File: src/rtl/delivery_controller.sv
// Delivery sequencer for one cricket ball: bowl, flight, hit window, result hold.
// Grades the swing detector's strike pulse and keeps the innings score, wickets and balls.
module delivery_controller #(
  parameter int CNT_W         = 8,
  parameter int TRAVEL_CYCLES = 16,
  parameter int WINDOW_CYCLES = 12,
  parameter int GOOD_LO       = 4,
  parameter int GOOD_HI       = 7,
  parameter int RESULT_CYCLES = 8,
  parameter int TOTAL_BALLS   = 6,
  parameter int MAX_WICKETS   = 2
) (
  input  logic       clock,
  input  logic       reset,
  input  logic       bowl,
  input  logic       strike,
  output logic       in_flight,
  output logic       window_open,
  output logic       result_valid,
  output logic [2:0] last_runs,
  output logic       last_wicket,
  output logic [8:0] score,
  output logic [3:0] wickets,
  output logic [3:0] balls,
  output logic       innings_done
);

  localparam logic [CNT_W-1:0] TRAVEL_LAST = CNT_W'(TRAVEL_CYCLES - 1);
  localparam logic [CNT_W-1:0] WINDOW_LAST = CNT_W'(WINDOW_CYCLES - 1);
  localparam logic [CNT_W-1:0] RESULT_LAST = CNT_W'(RESULT_CYCLES - 1);
  localparam logic [CNT_W-1:0] GOOD_LO_C   = CNT_W'(GOOD_LO);
  localparam logic [CNT_W-1:0] GOOD_HI_C   = CNT_W'(GOOD_HI);
  localparam logic [3:0]       BALLS_END   = 4'(TOTAL_BALLS);
  localparam logic [3:0]       WKTS_END    = 4'(MAX_WICKETS);

  typedef enum logic [2:0] {
    ST_IDLE   = 3'd0,
    ST_BOWL   = 3'd1,
    ST_WINDOW = 3'd2,
    ST_RESULT = 3'd3,
    ST_DONE   = 3'd4
  } state_t;

  state_t           state_q, state_d;
  logic [CNT_W-1:0] cnt_q, cnt_d;
  logic [2:0]       last_runs_q;
  logic             last_wicket_q;
  logic [8:0]       score_q;
  logic [3:0]       wickets_q;
  logic [3:0]       balls_q;

  // Outcome of the ball being closed out this cycle; only meaningful when load is high.
  logic             load;
  logic [2:0]       new_runs;
  logic             new_wicket;
  logic [9:0]       score_sum;
  logic             innings_over;

  assign innings_over = (balls_q == BALLS_END) || (wickets_q == WKTS_END);

  always_comb begin
    state_d    = state_q;
    cnt_d      = cnt_q;
    load       = 1'b0;
    new_runs   = 3'd0;
    new_wicket = 1'b0;
    case (state_q)
      ST_IDLE: begin
        if (bowl) begin
          state_d = ST_BOWL;
          cnt_d   = '0;
        end
      end
      ST_BOWL: begin
        if (strike) begin
          // Early swing: ball is over, no runs and no wicket.
          state_d = ST_RESULT;
          cnt_d   = '0;
          load    = 1'b1;
        end else if (cnt_q == TRAVEL_LAST) begin
          state_d = ST_WINDOW;
          cnt_d   = '0;
        end else begin
          cnt_d = cnt_q + 1'b1;
        end
      end
      ST_WINDOW: begin
        if (strike) begin
          state_d = ST_RESULT;
          cnt_d   = '0;
          load    = 1'b1;
          if (cnt_q < GOOD_LO_C)       new_runs = 3'd1;
          else if (cnt_q <= GOOD_HI_C) new_runs = 3'd6;
          else                         new_runs = 3'd2;
        end else if (cnt_q == WINDOW_LAST) begin
          state_d    = ST_RESULT;
          cnt_d      = '0;
          load       = 1'b1;
          new_wicket = 1'b1;
        end else begin
          cnt_d = cnt_q + 1'b1;
        end
      end
      ST_RESULT: begin
        if (cnt_q == RESULT_LAST) begin
          state_d = innings_over ? ST_DONE : ST_IDLE;
          cnt_d   = '0;
        end else begin
          cnt_d = cnt_q + 1'b1;
        end
      end
      ST_DONE: begin
        state_d = ST_DONE;
      end
      default: begin
        state_d = ST_IDLE;
        cnt_d   = '0;
      end
    endcase
  end

  assign score_sum = {1'b0, score_q} + {7'd0, new_runs};

  always_ff @(posedge clock) begin
    if (reset) begin
      state_q       <= ST_IDLE;
      cnt_q         <= '0;
      last_runs_q   <= 3'd0;
      last_wicket_q <= 1'b0;
      score_q       <= 9'd0;
      wickets_q     <= 4'd0;
      balls_q       <= 4'd0;
    end else begin
      state_q <= state_d;
      cnt_q   <= cnt_d;
      if (load) begin
        last_runs_q   <= new_runs;
        last_wicket_q <= new_wicket;
        score_q       <= score_sum[9] ? 9'd511 : score_sum[8:0];
        wickets_q     <= wickets_q + {3'd0, new_wicket};
        balls_q       <= balls_q + 4'd1;
      end
    end
  end

  assign in_flight    = (state_q == ST_BOWL);
  assign window_open  = (state_q == ST_WINDOW);
  assign result_valid = (state_q == ST_RESULT) && (cnt_q == '0);
  assign innings_done = (state_q == ST_DONE);
  assign last_runs    = last_runs_q;
  assign last_wicket  = last_wicket_q;
  assign score        = score_q;
  assign wickets      = wickets_q;
  assign balls        = balls_q;

endmodule

File: config.mk
export PLATFORM = asap7
export DESIGN_NAME = delivery_controller
export DESIGN_NICKNAME = d
export VERILOG_FILES = /design/src/rtl/delivery_controller.sv
export SDC_FILE = /design/constraint.sdc
export NUM_CORES = 1
export LEC_CHECK = 0
export ABC_CLOCK_PERIOD_IN_PS = 200
export CAP_MARGIN = 0
export CORE_UTILIZATION = 56
export CORNER = BC
export DETAILED_ROUTE_END_ITERATION = 12
export DONT_BUFFER_PORTS = 1
export HOLD_SLACK_MARGIN = 10.0
export PLACE_DENSITY = 0.78
export RECOVER_POWER = 50
export REMOVE_ABC_BUFFERS = 1
export SLEW_MARGIN = 40
export SYNTH_ARGS = -nofsm -noshare
export SYNTH_HDL_FRONTEND = slang
export SYNTH_SLANG_ARGS = --single-unit
File: constraint.sdc
# times in ps, capacitances in fF
create_clock -name clock -period 200 [get_ports clock]
set_input_delay 30 -clock clock [delete_from_list [all_inputs] [get_ports clock]]
set_output_delay 30 -clock clock [all_outputs]
set_load 0.5 [all_outputs]
== After elaboration in Yosys (flattened, before gate mapping) ==
Cells that the tools add are included.
W data, S select, Z words.
Storage, ports and cells
  register bits: 32
  input port bits: 4
  output and inout bits: 25
  word-level logic and storage cells: 59
Cells by class
  $add $sub $neg: 4
  order comparisons: 2
  equality and inequality tests: 13
  mux-type cells: 26
  bitwise gates (word level): 1
  reductions and logical operators: 6
Operator list (count)
  $mux W8: 6
  $pmux W8 S5: 1
  $mux W3: 11
  $eq A8 B4 Y1 const B: 2
  $pmux W3 S5: 1
  $add A9 B3 Y10: 1
  $mux W9: 1
  $add A8 B1 Y8 const B: 1
  $eq A8 B3 Y1 const B: 1
  $le A8 B3 Y1 const B: 1
  $logic_not A8 Y1: 1
  $lt A8 B3 Y1 const B: 1
  $eq A3 B2 Y1 const B: 2
  $ne A3 B2 Y1 const B: 2
  $mux W1: 5
  $add A4 B1 Y4: 1
  $add A4 B1 Y4 const B: 1
  $eq A4 B2 Y1 const B: 1
  $eq A4 B3 Y1 const B: 1
  $ne A2 B2 Y1 const B: 2
  $reduce_and A4 Y1: 1
  $eq A3 B1 Y1 const B: 1
  $eq A3 B3 Y1 const B: 1
  $logic_not A3 Y1: 1
  other kinds (5): 5

== Depth between registers and ports, before layout ==
Gate-level depths: netlist (run 1).
  depth after elaboration: 7
  depth in mapped cells: 7
  gate-level depth less buffers: 5

== Worst setup path after synthesis (run 1) ==
Ideal clock, no wire load.
  kind: reg-to-reg
  start point: register cnt_q[3]
  end point: register score_q[4] (netlist: score[4])
  library setup time: 15.1 ps
  arrival: 180.6 ps
  data required time: 184.9 ps
  path slack: 4.2 ps
  stages on the path, launching flop included: 6
  buffers on the path: 0
  clock period less this slack: 195.8 ps
  cells stage by stage: DFFHQNx1 AND5x2 OA211x2 OAI21x1 OA211x2 AO211x2
On the way
  cells in the longest elaborated chain, start to end: 7
  elaborated cells on any way between the ends: 12
  classes of those cells: add/sub: 1; order compare: 2; eq/ne: 1; mux: 8
RTL lines
  start, declared: line 45  | logic [CNT_W-1:0] cnt_q, cnt_d;
  start signal, assigned: line 135  | cnt_q <= cnt_d;
  $le A8 B3 Y1: line 93  | else if (cnt_q <= GOOD_HI_C) new_runs = 3'd6;
  $mux W3: line 93
  $mux W3: line 92  | if (cnt_q < GOOD_LO_C) new_runs = 3'd1;
  $mux W3: line 88  | if (strike) begin
  $mux W3: line 67  | case (state_q)
  $add A9 B3 Y10: line 122  | assign score_sum = {1'b0, score_q} + {7'd0, new_runs};
  $mux W9: line 139  | score_q <= score_sum[9] ? 9'd511 : score_sum[8:0];
  end signal, assigned: line 139
  end, declared: line 48  | logic [8:0] score_q;
Parallel ways exist; a longest one is shown, timed or not.
A chain may end at the register's enable or synchronous reset.

== Worst setup path after layout (run 1) ==
  start point: register state_q[2]
  end point: output port result_valid
On the way
  cells in the longest elaborated chain, start to end: 2
RTL lines
  start, declared: line 44  | state_t state_q, state_d;
  start signal, assigned: line 134  | state_q <= state_d;
  $eq A3 B2 Y1: line 148  | assign result_valid = (state_q == ST_RESULT) && (cnt_q == '0);
  $logic_and A1 B1 Y1: line 148
  end, declared: line 19  | output logic result_valid,
Every way passes these cells.

==> results of run 1 <==
## stage by stage
stage               area [sq um]  total power [mW]
finish                      30.8             0.807
floorplan                   26.4             0.557
global placement            29.0             0.607
global route                30.8             0.830
detailed placement          29.0             0.608
CTS                         30.6             0.807
## layer usage
layer / vias up / share of wire / track usage
M7: - / 0 / 0
M6: 0 / 0 / 0
M5: 0 / 0.046 / 0.0289
M4: 24 / 0.11 / 0.0307
M3: 113 / 0.46 / 0.144
M2: 1008 / 0.38 / 0.177
M1: 774 / - / -
## cell type report
class,instances,area [sq um]
inverter,37,1.62
clock buffer,8,0.991
fill,264,16.2
sequential,32,9.36
multi-input combinational,139,15.6
tap,50,1.46
timing repair buffer,20,1.81
## worst paths after layout
| path | endpoint | slack, ps |
|---|---|---|
| worst max-delay path | result_valid | 5 |
| worst max register to register | score[7]$_SDFFE_PP0P_ | 9 |
| worst min register to register | score[8]$_SDFFE_PP0P_ | 43 |
| worst min-delay path | wickets[0]$_SDFFE_PP0P_ | 12 |
## repair_timing
action | 4_1_cts | 5_1_grt
hold endpoints to repair | 12 | 0
gates resized for setup | 4 | 2
hold buffers | 2 | 0
pin swaps | 0 | 1
setup endpoints to repair | 1 | 6
setup buffers | 5 | 2
## cell families (layout without fill, tap and decap cells)
group / after synthesis / after routing / synth area share
flops: 32 / 32 / 0.340
compound gates: 44 / 44 / 0.194
xor+xnor: 12 / 12 / 0.0706
simple gates: 83 / 83 / 0.297
buf+inv: 47 / 65 / 0.0987
## cells in the mapped netlist (all sizes together)
master and number:
OA21 5, AND5 2, OA211 8, XOR2 1, OR2 1, DFFHQN 32, OAI22 1, AOI21 6
AND2 12, AO211 1, INV 37, AOI221 2, NOR2 11, OR5 2, AND4 5, OAI21 6
BUF 10, AND3 16, OA22 2, NAND2 8, XNOR2 11, NOR3 2, OR4 9, AOI211 3
NAND3 1, OR3 14, AO21 10
## sequential cells by signal, summed over array words and instances (netlist names)
signal,flops
state_q,3
balls,4
cnt_q,8
score,9
last_runs,3
wickets,4
last_wicket,1
## worst register-to-register path, stage by stage, from the launching register on
cell      delay (ps)
DFFHQNx1          41
BUFx3             17
AND5x2            26
OA211x2           30
OAI21x1           25
BUFx3             20
OAI21x1            6
OA211x2           27
## cells in the final DEF, fill, tap and decap left out, types with 10 or more instances in the layout
| cell type | netlist | routed |
|---|---|---|
| INVx1 | 36 | 37 |
| DFFHQNx1 | 32 | 30 |
| BUFx3 | 0 | 14 |
| AND3x1 | 14 | 13 |
| AND2x2 | 12 | 12 |
| OR3x1 | 14 | 12 |
| NOR2x1 | 11 | 11 |
| XNOR2x2 | 10 | 10 |
| BUFx2 | 4 | 10 |
## power by group through the flow
stage                     Sequential, mW  Clock [mW]  Combinational (mW)
after floorplan                    0.326           0               0.231
after global placement             0.319           0               0.288
after detailed placement           0.319           0               0.288
after CTS                          0.309       0.205               0.293
after global routing               0.311       0.214               0.304
final                              0.309       0.205               0.292
==> reports/metrics.csv, run 1 <==
stage;metric;value;unit
status;status;finished, final reports clean;
setup_path;CP max stage cell;DFFHQNx2;
setup_path;CP startpoint kind;register;
placement;Setup WS pre-CTS;9.84;ps
finish;fin util;0.655;
die;IO Pins;29;
timing;endpoints failing hold;0;
placement;Port Buffers;0;
clock_network;clock sink count;32;
global_route;grt total ovfl;0;
synth;post-synth cell types;36;
min_path;Hold Path Stages;3;
synth;Mapped Area;27.5;sq um
setup_path;Crit path required time;170;ps
detailed_routing;vias post-DR;1919;
die;Die Wd;9.00;microns
setup_path;CP max stage delay;45;ps
global_route;largest net degree at the start of global routing;16;
placement;placed cell count;270;
min_path;HP Start;strike;
clock_network;Longest Clk Path Bufs;2;
setup_path;Worst Path Arrival;165;ps
setup_path;CP top delay family;simple AND/OR/NAND/NOR gates;
timing;clk_skew;2.83;ps
placement;RePlAce Congestion;0.547;
die;core region area;47.0;sq um
setup_path;Worst Setup SP;state_q[2]$_SDFFE_PP0P_;
timing;fmax;5140;MHz
synth;Syn Inst Count;218;
finish;fin cells;286;
timing;hold slack;11.7;ps
synth;Synth top area share;0.340;
power;Switch Pwr;0.266;mW
clock_network;CTS buffer count;5;
power;Reg power frac;0.383;
timing;worst rel slew slack;0.831;
detailed_routing;antenna-violating nets left;0;
setup_path;crit path buf inv count;2;
detailed_routing;M4 routed WL;51;microns
finish;ant diodes;0;
setup_path;CP Capture Type;primary output;
timing;Tightest Pin Transition;54.2;ps
power;Leakage;20.4;nW
timing;endpoints failing setup;0;
detailed_routing;DR iter-0 viols;25;
detailed_routing;drt first pass iters;4;
synth;Seq/Total Area, Yosys;0.340;
min_path;min-delay worst type;in2reg;
clock_network;CTS root buf;BUFx2;
setup_path;worst path cell trace;INVx1 -> OR3x2 -> INVx1 -> AND4x1;
synth;Yosys reg bits;32;
timing;final worst slack;5.36;ps
finish;Area Overhead vs Synth;12.2;%
detailed_routing;DRC violations left;0;
power;Clock Power Share;0.254;
die;Core Rows;25;
clock_network;clock latency on the worst-skew pair;38;ps
die;initial core utilization;0.584;
power;switching share of total power;0.330;
clock_network;H-tree depth;2;
clock_network;Worst-path clk slew;22;ps
synth;top cell type by total area after synthesis;DFFHQNx1;
setup_path;most frequent CP cell;INVx1;
detailed_routing;DR WL/cell;1.66;microns
power;VDD IR max;0.00590;V
finish;Final #Nets;239;
global_route;Overall Global Routing Usage;0.0775;
global_route;first-pass GRT wire length;780;microns
job;max cap viols;0;
timing;Tmin final;195;ps
timing;RSZ-0062 raised after global routing;false;
clock_network;CTS tree;done;
die;die area;81.1;sq um
power;Internal Power;0.541;mW
placement;Detailed Place HPWL;357;microns
setup_path;critical path depth in cells;4;
detailed_routing;WL M2;180;microns
setup_path;reg2reg path depth;7;
setup_path;crit path kind;reg2out;
die;Chip Height;9.00;microns
timing;final period utilization;0.973;
detailed_routing;vias per inst;6.71;
setup_path;R2R Path Start;cnt_q[5]$_SDFFE_PP0P_;
power;Comb power frac;0.362;
finish;fraction of layout cells with a size suffix above 1;0.335;
timing;TNS Setup;0;ps
power;power per cell area;26200;nW/um^2
setup_path;CP max FO;5;
timing;Pins Over Slew Limit;0;
detailed_routing;wire length on M3;220;microns
synth;syn avg cell area;0.126;sq um
synth;Synth Warn #;1;
detailed_routing;Routed WL;476;microns
global_route;number of global-route vias before repair;1762;
synth;Area contributors post-synth;DFFHQNx1, XNOR2x2, INVx1;
Note: power is estimated with default switching activity, not from simulation.
==> run 2, diff against run 1 <==
--- a/config.mk
+++ b/config.mk
@@ -5,14 +5,15 @@
 export SDC_FILE = /design/constraint.sdc
 export NUM_CORES = 1
 export LEC_CHECK = 0
+export ABC_AREA = 1
 export ABC_CLOCK_PERIOD_IN_PS = 200
 export CAP_MARGIN = 0
-export CORE_UTILIZATION = 56
+export CORE_UTILIZATION = 57
 export CORNER = BC
 export DETAILED_ROUTE_END_ITERATION = 12
 export DONT_BUFFER_PORTS = 1
 export HOLD_SLACK_MARGIN = 10.0
-export PLACE_DENSITY = 0.78
+export PLACE_DENSITY = 0.79
 export RECOVER_POWER = 50
 export REMOVE_ABC_BUFFERS = 1
 export SLEW_MARGIN = 40
==> run 2 against run 1 <==
Compared with the run above:
- flip-flop and latch count unchanged
- largest power group is now combinational logic
- register-to-register slack got worse by 12 ps
- wire length rose by 11%
- the run now ends with negative hold slack, negative setup slack unresolved
- utilization rose by 6.5 points
- critical endpoint is now score[7]$_SDFFE_PP0P_
==> reports/metrics.csv, run 2 <==
stage;metric;value;unit;change
finish;Area Overhead vs Synth;20.7;%;
finish;commonest non-fill, non-tap cell in the layout;INVx1;;
min_path;min-delay worst type;in2reg;;
timing;hold slack;-14.2;ps;-25.9 ps
timing;clk_skew;3.34;ps;+0.509 ps
placement;Setup WS pre-CTS;-5.65;ps;-15.5 ps
detailed_routing;vias post-DR;2108;;+9.8%
detailed_routing;antenna-violating nets left;0;;unchanged
die;die area;86.3;sq um;+6.5%
power;Leakage;24.6;nW;+21%
clock_network;CTS tree;done;;
global_route;grt total ovfl;0;;unchanged
detailed_routing;DR iter-0 viols;10;;-60%
timing;worst rel slew slack;0.699;;-0.131
synth;Synth top area share;0.308;;-0.0317
placement;Detailed Place HPWL;407;microns;+14%
global_route;Overall Global Routing Usage;0.0749;;-0.00259
timing;Tightest Pin Transition;96.2;ps;+42.0 ps
finish;most frequent cells in the layout;INVx1, BUFx3, DFFHQNx1;;
timing;RSZ-0062 raised after global routing;true;;
clock_network;clock sink count;32;;unchanged
clock_network;Hold Buf Count CTS;6;;+4
clock_network;CTS buffer count;5;;unchanged
timing;fmax;4920;MHz;-4.3%
clock_network;Worst-path clk slew;23;ps;about the same
detailed_routing;DRC violations left;0;;unchanged
synth;adder-cell share of the synthesized area;0;;unchanged
die;initial core utilization;0.596;;+0.0122
status;status;complete, but fails checks;;
detailed_routing;Routed WL;529;microns;+11%
power;power per cell area;22400;nW/um^2;-14%
synth;top cell type by total area after synthesis;DFFHQNx1;;
setup_path;CP startpoint kind;register;;
timing;endpoints failing setup;3;;+3
setup_path;CP Capture Type;register;;
detailed_routing;DR WL/cell;1.55;microns;-7.1%
synth;syn avg cell area;0.125;sq um;-1.1%
die;Chip Height;9.29;microns;+3.2%
die;IO Pins;29;;unchanged
placement;Port Buffers;0;;unchanged
setup_path;worst path cell trace;NAND2x2 -> NOR2x2 -> NAND2x2 -> BUFx3 -> NOR3x1 -> NOR2x1 -> AOI21x1 -> NAND3x1 -> OAI21x1 -> NAND2x1 -> NOR2x1;;
setup_path;CP max stage delay;49;ps;+4 ps
timing;final period utilization;1.02;;+0.0432
synth;commonest cells in the netlist;INVx1, DFFHQNx1, NOR2x1, AND3x1, NAND2x1;;
synth;predominant post-synthesis flop cell;DFFHQNx1;;
timing;endpoints failing hold;13;;+13
timing;Pins Over Slew Limit;0;;unchanged
global_route;largest net degree at the start of global routing;18;;+2
clock_network;clock latency on the worst-skew pair;37;ps;about the same
job;max cap viols;0;;unchanged
status;failing checks;negative hold slack, negative setup slack;;
setup_path;CP top delay family;simple AND/OR/NAND/NOR gates;;
finish;Final #Nets;294;;+23%
finish;fraction of layout cells with a size suffix above 1;0.362;;+0.0273
synth;Synth Warn #;1;;unchanged
clock_network;H-tree depth;2;;unchanged
detailed_routing;drt first pass iters;2;;-2
finish;sequential cell area;9.33;sq um;-0.31%
clock_network;CTS root buf;BUFx2;;
synth;XOR/XNOR Fraction of Synth Area;0.0698;;-0.000816
global_route;first-pass GRT wire length;835;microns;+7.1%
timing;final worst slack;-3.28;ps;-8.64 ps
die;core region area;50.8;sq um;+8.0%
clock_network;Longest Clk Path Bufs;2;;unchanged
die;Core Rows;26;;+4.0%
synth;Seq/Total Area, Yosys;0.308;;-0.0317
power;VDD IR max;0.00637;V;+7.9%
synth;post-synthesis compound-gate area fraction;0.165;;-0.0297
placement;RePlAce Congestion;0.535;;-2.3%
setup_path;Crit path required time;237;ps;+67 ps
setup_path;crit path buf inv count;1;;-1
timing;Tmin final;203;ps;+8.64 ps
finish;area of the multi-input gates;18.9;sq um;+21%
die;Die Wd;9.29;microns;+3.2%
synth;Synth async-reset ratio;0;;unchanged
synth;post-synth cell types;25;;-31%
synth;simple-gate share of the synthesized area;0.368;;+0.0714
synth;count leader, synth;INVx1;;
finish;max FFs per register;9;;unchanged
setup_path;Worst Path Arrival;241;ps;+76 ps
finish;ant diodes;0;;unchanged
synth;Area contributors post-synth;DFFHQNx1, NOR2x1, INVx1;;
synth;Mapped Area;30.3;sq um;+10%
power;total power;0.820;mW;+1.6%
global_route;number of global-route vias before repair;1919;;+8.9%
synth;Yosys reg bits;32;;unchanged
synth;Syn Inst Count;243;;+11%
setup_path;CP max stage cell;DFFHQNx1;;
synth;largest family of logic cells by synthesized area;simple AND/OR/NAND/NOR gates;;
setup_path;CP max FO;5;;unchanged
setup_path;crit path kind;reg2reg;;
finish;# fillers;272;;+3.0%
detailed_routing;vias per inst;6.16;;-8.1%
timing;TNS Setup;-3.47;ps;-3.47 ps
==> run 2: cell types whose count changed in the layout (fill, tap and decap cells not counted), moves of 8 or more <==
cell / delta
BUFx3: +23
XNOR2x2: -9
XOR2x2: +9
AOI21x1: +8
OR3x1: -12
NOR2x1: +10
NAND2x2: +8
OA211x2: -8
==> run 2: cell families (layout without fill, tap and decap cells) <==
family / Yosys count / count (layout)
AO/OA/AOI/OAI: 45 / 45
buffers and inverters: 50 / 97
flip-flops: 32 / 32
XOR/XNOR: 13 / 13
AND/OR/NAND/NOR: 103 / 103
==> run 2: layout make-up <==
type,count,share of cell area
timing repair buffer,47,0.116
tap,52,0.0415
clock buffer,7,0.0183
inverter,43,0.0530
multi-input combinational,161,0.516
sequential,32,0.255
==> run 2: what timing repair did <==
item | 4_1_cts | 5_1_grt
setup buffers | 0 | 4
hold endpoints to repair | 16 | 14
resized for setup | 3 | 5
setup endpoints to repair | 9 | 16
pin swaps | 5 | 12
==> run 2: where the power goes <==
part | switching [mW] | leakage [nW] | internal (mW)
Combinational | 0.193 | 18.9 | 0.178
Sequential | 0.0182 | 5.26 | 0.276
Clock | 0.0811 | 0.489 | 0.0737
Total | 0.292 | 24.6 | 0.528
==> run 2: worst reg2reg max path, delay by kind of cell, from the launching register on <==
kind / cells / stage delay [ps]
compound gates: 2 / 21
flops: 1 / 49
buf+inv: 1 / 18
simple gates: 8 / 116
==> run 2: metal layers <==
layer / GRT usage / vias to the layer above / routed length, microns
M4: 0.0244 / 21 / 37
M3: 0.155 / 77 / 275
M5: 0.0255 / 0 / 16
M2: 0.158 / 1144 / 201
M6: 0 / 0 / 0
M1: - / 866 / -
M7: 0 / - / 0
==> run 2: path summary, 6_finish.rpt <==
kind | start | cells after the start | endpoint | slack, ps
setup / recovery | state_q[2]$_SDFFE_PP0P_ | 11 | score[7]$_SDFFE_PP0P_ | -3
hold / removal | reset | 1 | state_q[2]$_SDFFE_PP0P_ | -14
setup reg to reg | state_q[2]$_SDFFE_PP0P_ | 11 | score[7]$_SDFFE_PP0P_ | -3
hold reg to reg | score[8]$_SDFFE_PP0P_ | 1 | score[8]$_SDFFE_PP0P_ | 36
==> run 2: metrics by stage <==
step	area, sq um	hold WS, ps	util	cells
after floorplan	29.5	24.7	-	236
after global placement	34.3	26.9	0.676	325
after detailed placement	34.3	27.6	0.676	325
after CTS	35.6	-15.0	0.702	338
after global routing	36.6	-15.9	0.720	342
final	36.6	-14.2	0.720	342
==> run 3, diff against run 2 <==
--- a/config.mk
+++ b/config.mk
@@ -8,12 +8,13 @@
 export ABC_AREA = 1
 export ABC_CLOCK_PERIOD_IN_PS = 200
 export CAP_MARGIN = 0
-export CORE_UTILIZATION = 57
+export CORE_UTILIZATION = 58
 export CORNER = BC
+export CTS_BUF_LIST = BUFx4_ASAP7_75t_R
 export DETAILED_ROUTE_END_ITERATION = 12
 export DONT_BUFFER_PORTS = 1
 export HOLD_SLACK_MARGIN = 10.0
-export PLACE_DENSITY = 0.79
+export PLACE_DENSITY = 0.8
 export RECOVER_POWER = 50
 export REMOVE_ABC_BUFFERS = 1
 export SLEW_MARGIN = 40
==> run 3 against run 2 <==
Compared with the run above:
- non-clock buffer count is 2 higher
- critical path type unchanged
- design area up 2.2%
- combinational power up 12%
- critical endpoint is now score[4]$_SDFFE_PP0P_
- setup slack improved by 2.2 ps
- clock power up 5%
- the run still ends with negative hold slack, negative setup slack unresolved
- power is 6.3% higher
- via count up 2.3%
- clock-buffer cell count down 1
- sequential share of layout area down 0.50 points
==> reports/metrics.csv, run 3 (synthesized netlist as in run 2, its figures left out) <==
stage;metric;value;unit;change
timing;fmax;4970;MHz;+1.1%
status;failing checks;negative hold slack, negative setup slack;;
finish;most frequent cells in the layout;INVx1, BUFx3, DFFHQNx1;;
global_route;number of global-route vias before repair;2034;;+6.0%
clock_network;H-tree depth;2;;unchanged
timing;endpoints failing setup;4;;+1
die;core region area;50.4;sq um;-0.75%
clock_network;CTS root buf;BUFx4;;
finish;fraction of layout cells with a size suffix above 1;0.399;;+0.0372
finish;# fillers;268;;-1.5%
min_path;min-delay worst type;in2reg;;
setup_path;CP startpoint kind;register;;
setup_path;CP Capture Type;register;;
setup_path;CP max FO;4;;-1
detailed_routing;drt first pass iters;4;;+2
die;Core Rows;26;;unchanged
global_route;GRT M3 Usage;0.176;;+0.0215
detailed_routing;antenna-violating nets left;0;;unchanged
die;initial core utilization;0.601;;+0.00448
timing;hold slack;-19.2;ps;-5.03 ps
detailed_routing;DR iter-0 viols;25;;+15
power;VDD IR max;0.00466;V;-27%
placement;placed cell count;321;;-1.2%
global_route;first-pass GRT wire length;925;microns;+11%
job;max cap viols;0;;unchanged
detailed_routing;vias per inst;6.25;;+1.4%
detailed_routing;DRC violations left;0;;unchanged
global_route;GRT Max-Usage Layer;M3;;
finish;fin util;0.741;;+0.0210
timing;endpoints failing hold;12;;-1
timing;worst rel slew slack;0.692;;-0.00729
timing;clk_skew;1.98;ps;-1.36 ps
clock_network;Longest Clk Path Bufs;2;;unchanged
timing;TNS Setup;-2.59;ps;+0.887 ps
placement;RePlAce Congestion;0.559;;+4.6%
clock_network;Hold Buf Count CTS;7;;+1
timing;RSZ-0062 raised after global routing;true;;
placement;Detailed Place HPWL;430;microns;+5.7%
finish;ant diodes;0;;unchanged
setup_path;crit path kind;reg2reg;;
global_route;Overall Global Routing Usage;0.0846;;+0.00967
timing;final period utilization;1.01;;-0.0110
clock_network;CTS tree;done;;
setup_path;Worst Path Arrival;234;ps;-6 ps
timing;final worst slack;-1.09;ps;+2.19 ps
global_route;M4 Use GR;0.0385;;+0.0141
die;IO Pins;29;;unchanged
global_route;largest net degree at the start of global routing;18;;unchanged
die;Die Wd;9.23;microns;-0.68%
die;Chip Height;9.23;microns;-0.68%
finish;Area Overhead vs Synth;23.3;%;
global_route;grt total ovfl;0;;unchanged
die;die area;85.1;sq um;-1.4%
placement;Port Buffers;0;;unchanged
status;status;complete, but fails checks;;
clock_network;clock sink count;32;;unchanged
finish;commonest non-fill, non-tap cell in the layout;INVx1;;
finish;max FFs per register;9;;unchanged
clock_network;CTS buffer count;5;;unchanged
power;power per cell area;23300;nW/um^2;+4.1%
finish;Final #Nets;296;;+0.68%
detailed_routing;DR WL/cell;1.63;microns;+5.5%
setup_path;Crit path required time;233;ps;-4 ps
placement;placed cell area;34.0;sq um;-0.85%
timing;Tmin final;201;ps;-2.19 ps
finish;post-route cell area;37.4;sq um;+2.2%
detailed_routing;vias post-DR;2156;;+2.3%
global_route;M2 global-route usage;0.171;;+0.0129
finish;fin cells;345;;+0.88%
timing;Tightest Pin Transition;98.5;ps;+2.33 ps
clock_network;clock latency on the worst-skew pair;41;ps;+3 ps
timing;Pins Over Slew Limit;0;;unchanged
clock_network;Worst-path clk slew;16;ps;-7 ps
power;Leakage;25.5;nW;+3.7%
detailed_routing;Routed WL;563;microns;+6.4%
-- run 3: cell count changes in the layout (fill, tap and decap cells not counted), sizes merged --
cell	previous run	this run
INV	43	45
BUF	54	55
-- run 3: path summary, 6_finish.rpt --
| kind | start | endpoint | slack (ps) | cells past startpoint |
|---|---|---|---|---|
| max | cnt_q[3]$_SDFFE_PP0P_ | score[4]$_SDFFE_PP0P_ | -1 | 9 |
| min | reset | score[5]$_SDFFE_PP0P_ | -19 | 1 |
| max reg2reg | cnt_q[3]$_SDFFE_PP0P_ | score[4]$_SDFFE_PP0P_ | -1 | 9 |
| min reg2reg | score[8]$_SDFFE_PP0P_ | score[8]$_SDFFE_PP0P_ | 36 | 1 |
-- run 3: what timing repair did --
action,CTS,global route
endpoints found under the hold margin,16,14
pin swaps,8,13
resized for setup,7,13
setup buffers,6,3
endpoints found under the setup margin,12,19
-- run 3: cell type report --
class                           count  area [sq um]  area share
Clock buffer                        6         0.612      0.0164
Clock inverter                      2         0.146     0.00390
Inverter                           43          1.98      0.0531
Multi-Input combinational cell    161          19.2       0.513
Sequential cell                    32          9.35       0.250
Tap cell                           52          1.52      0.0406
Timing Repair Buffer               49          4.59       0.123
-- run 3: worst max-delay path: stages, from the launching register on --
cell and delay (ps):
DFFHQNx1 48, NAND2x1 20, INVx1 13, NAND2x2 13
NAND2x1 11, XOR2x2 26, NOR2x2 9, AND4x1 27
NOR2x2 15, AOI21x1 11
-- run 3: layer usage --
layer,part of all wire,routed length [microns],up-vias
M1,-,-,873
M7,0,0,-
M2,0.36,204,1149
M6,0,0,0
M3,0.49,278,109
M4,0.10,59,25
M5,0.037,21,0
-- run 3: where the power goes --
| part | switching, mW | leakage (nW) | internal (mW) |
|---|---|---|---|
| Sequential | 0.0164 | 5.31 | 0.277 |
| Combinational | 0.210 | 19.7 | 0.205 |
| Clock | 0.0872 | 0.554 | 0.0762 |
-- run 3: per-stage QoR --
step                      hold WS [ps]  power, mW  setup slack [ps]
after floorplan                   24.7      0.538             -14.6
after global placement            26.0      0.645             -9.75
after detailed placement          26.1      0.645             -12.8
after CTS                        -18.8      0.829           -0.0737
after global routing             -19.7      0.894             -8.20
final                            -19.2      0.872             -1.09
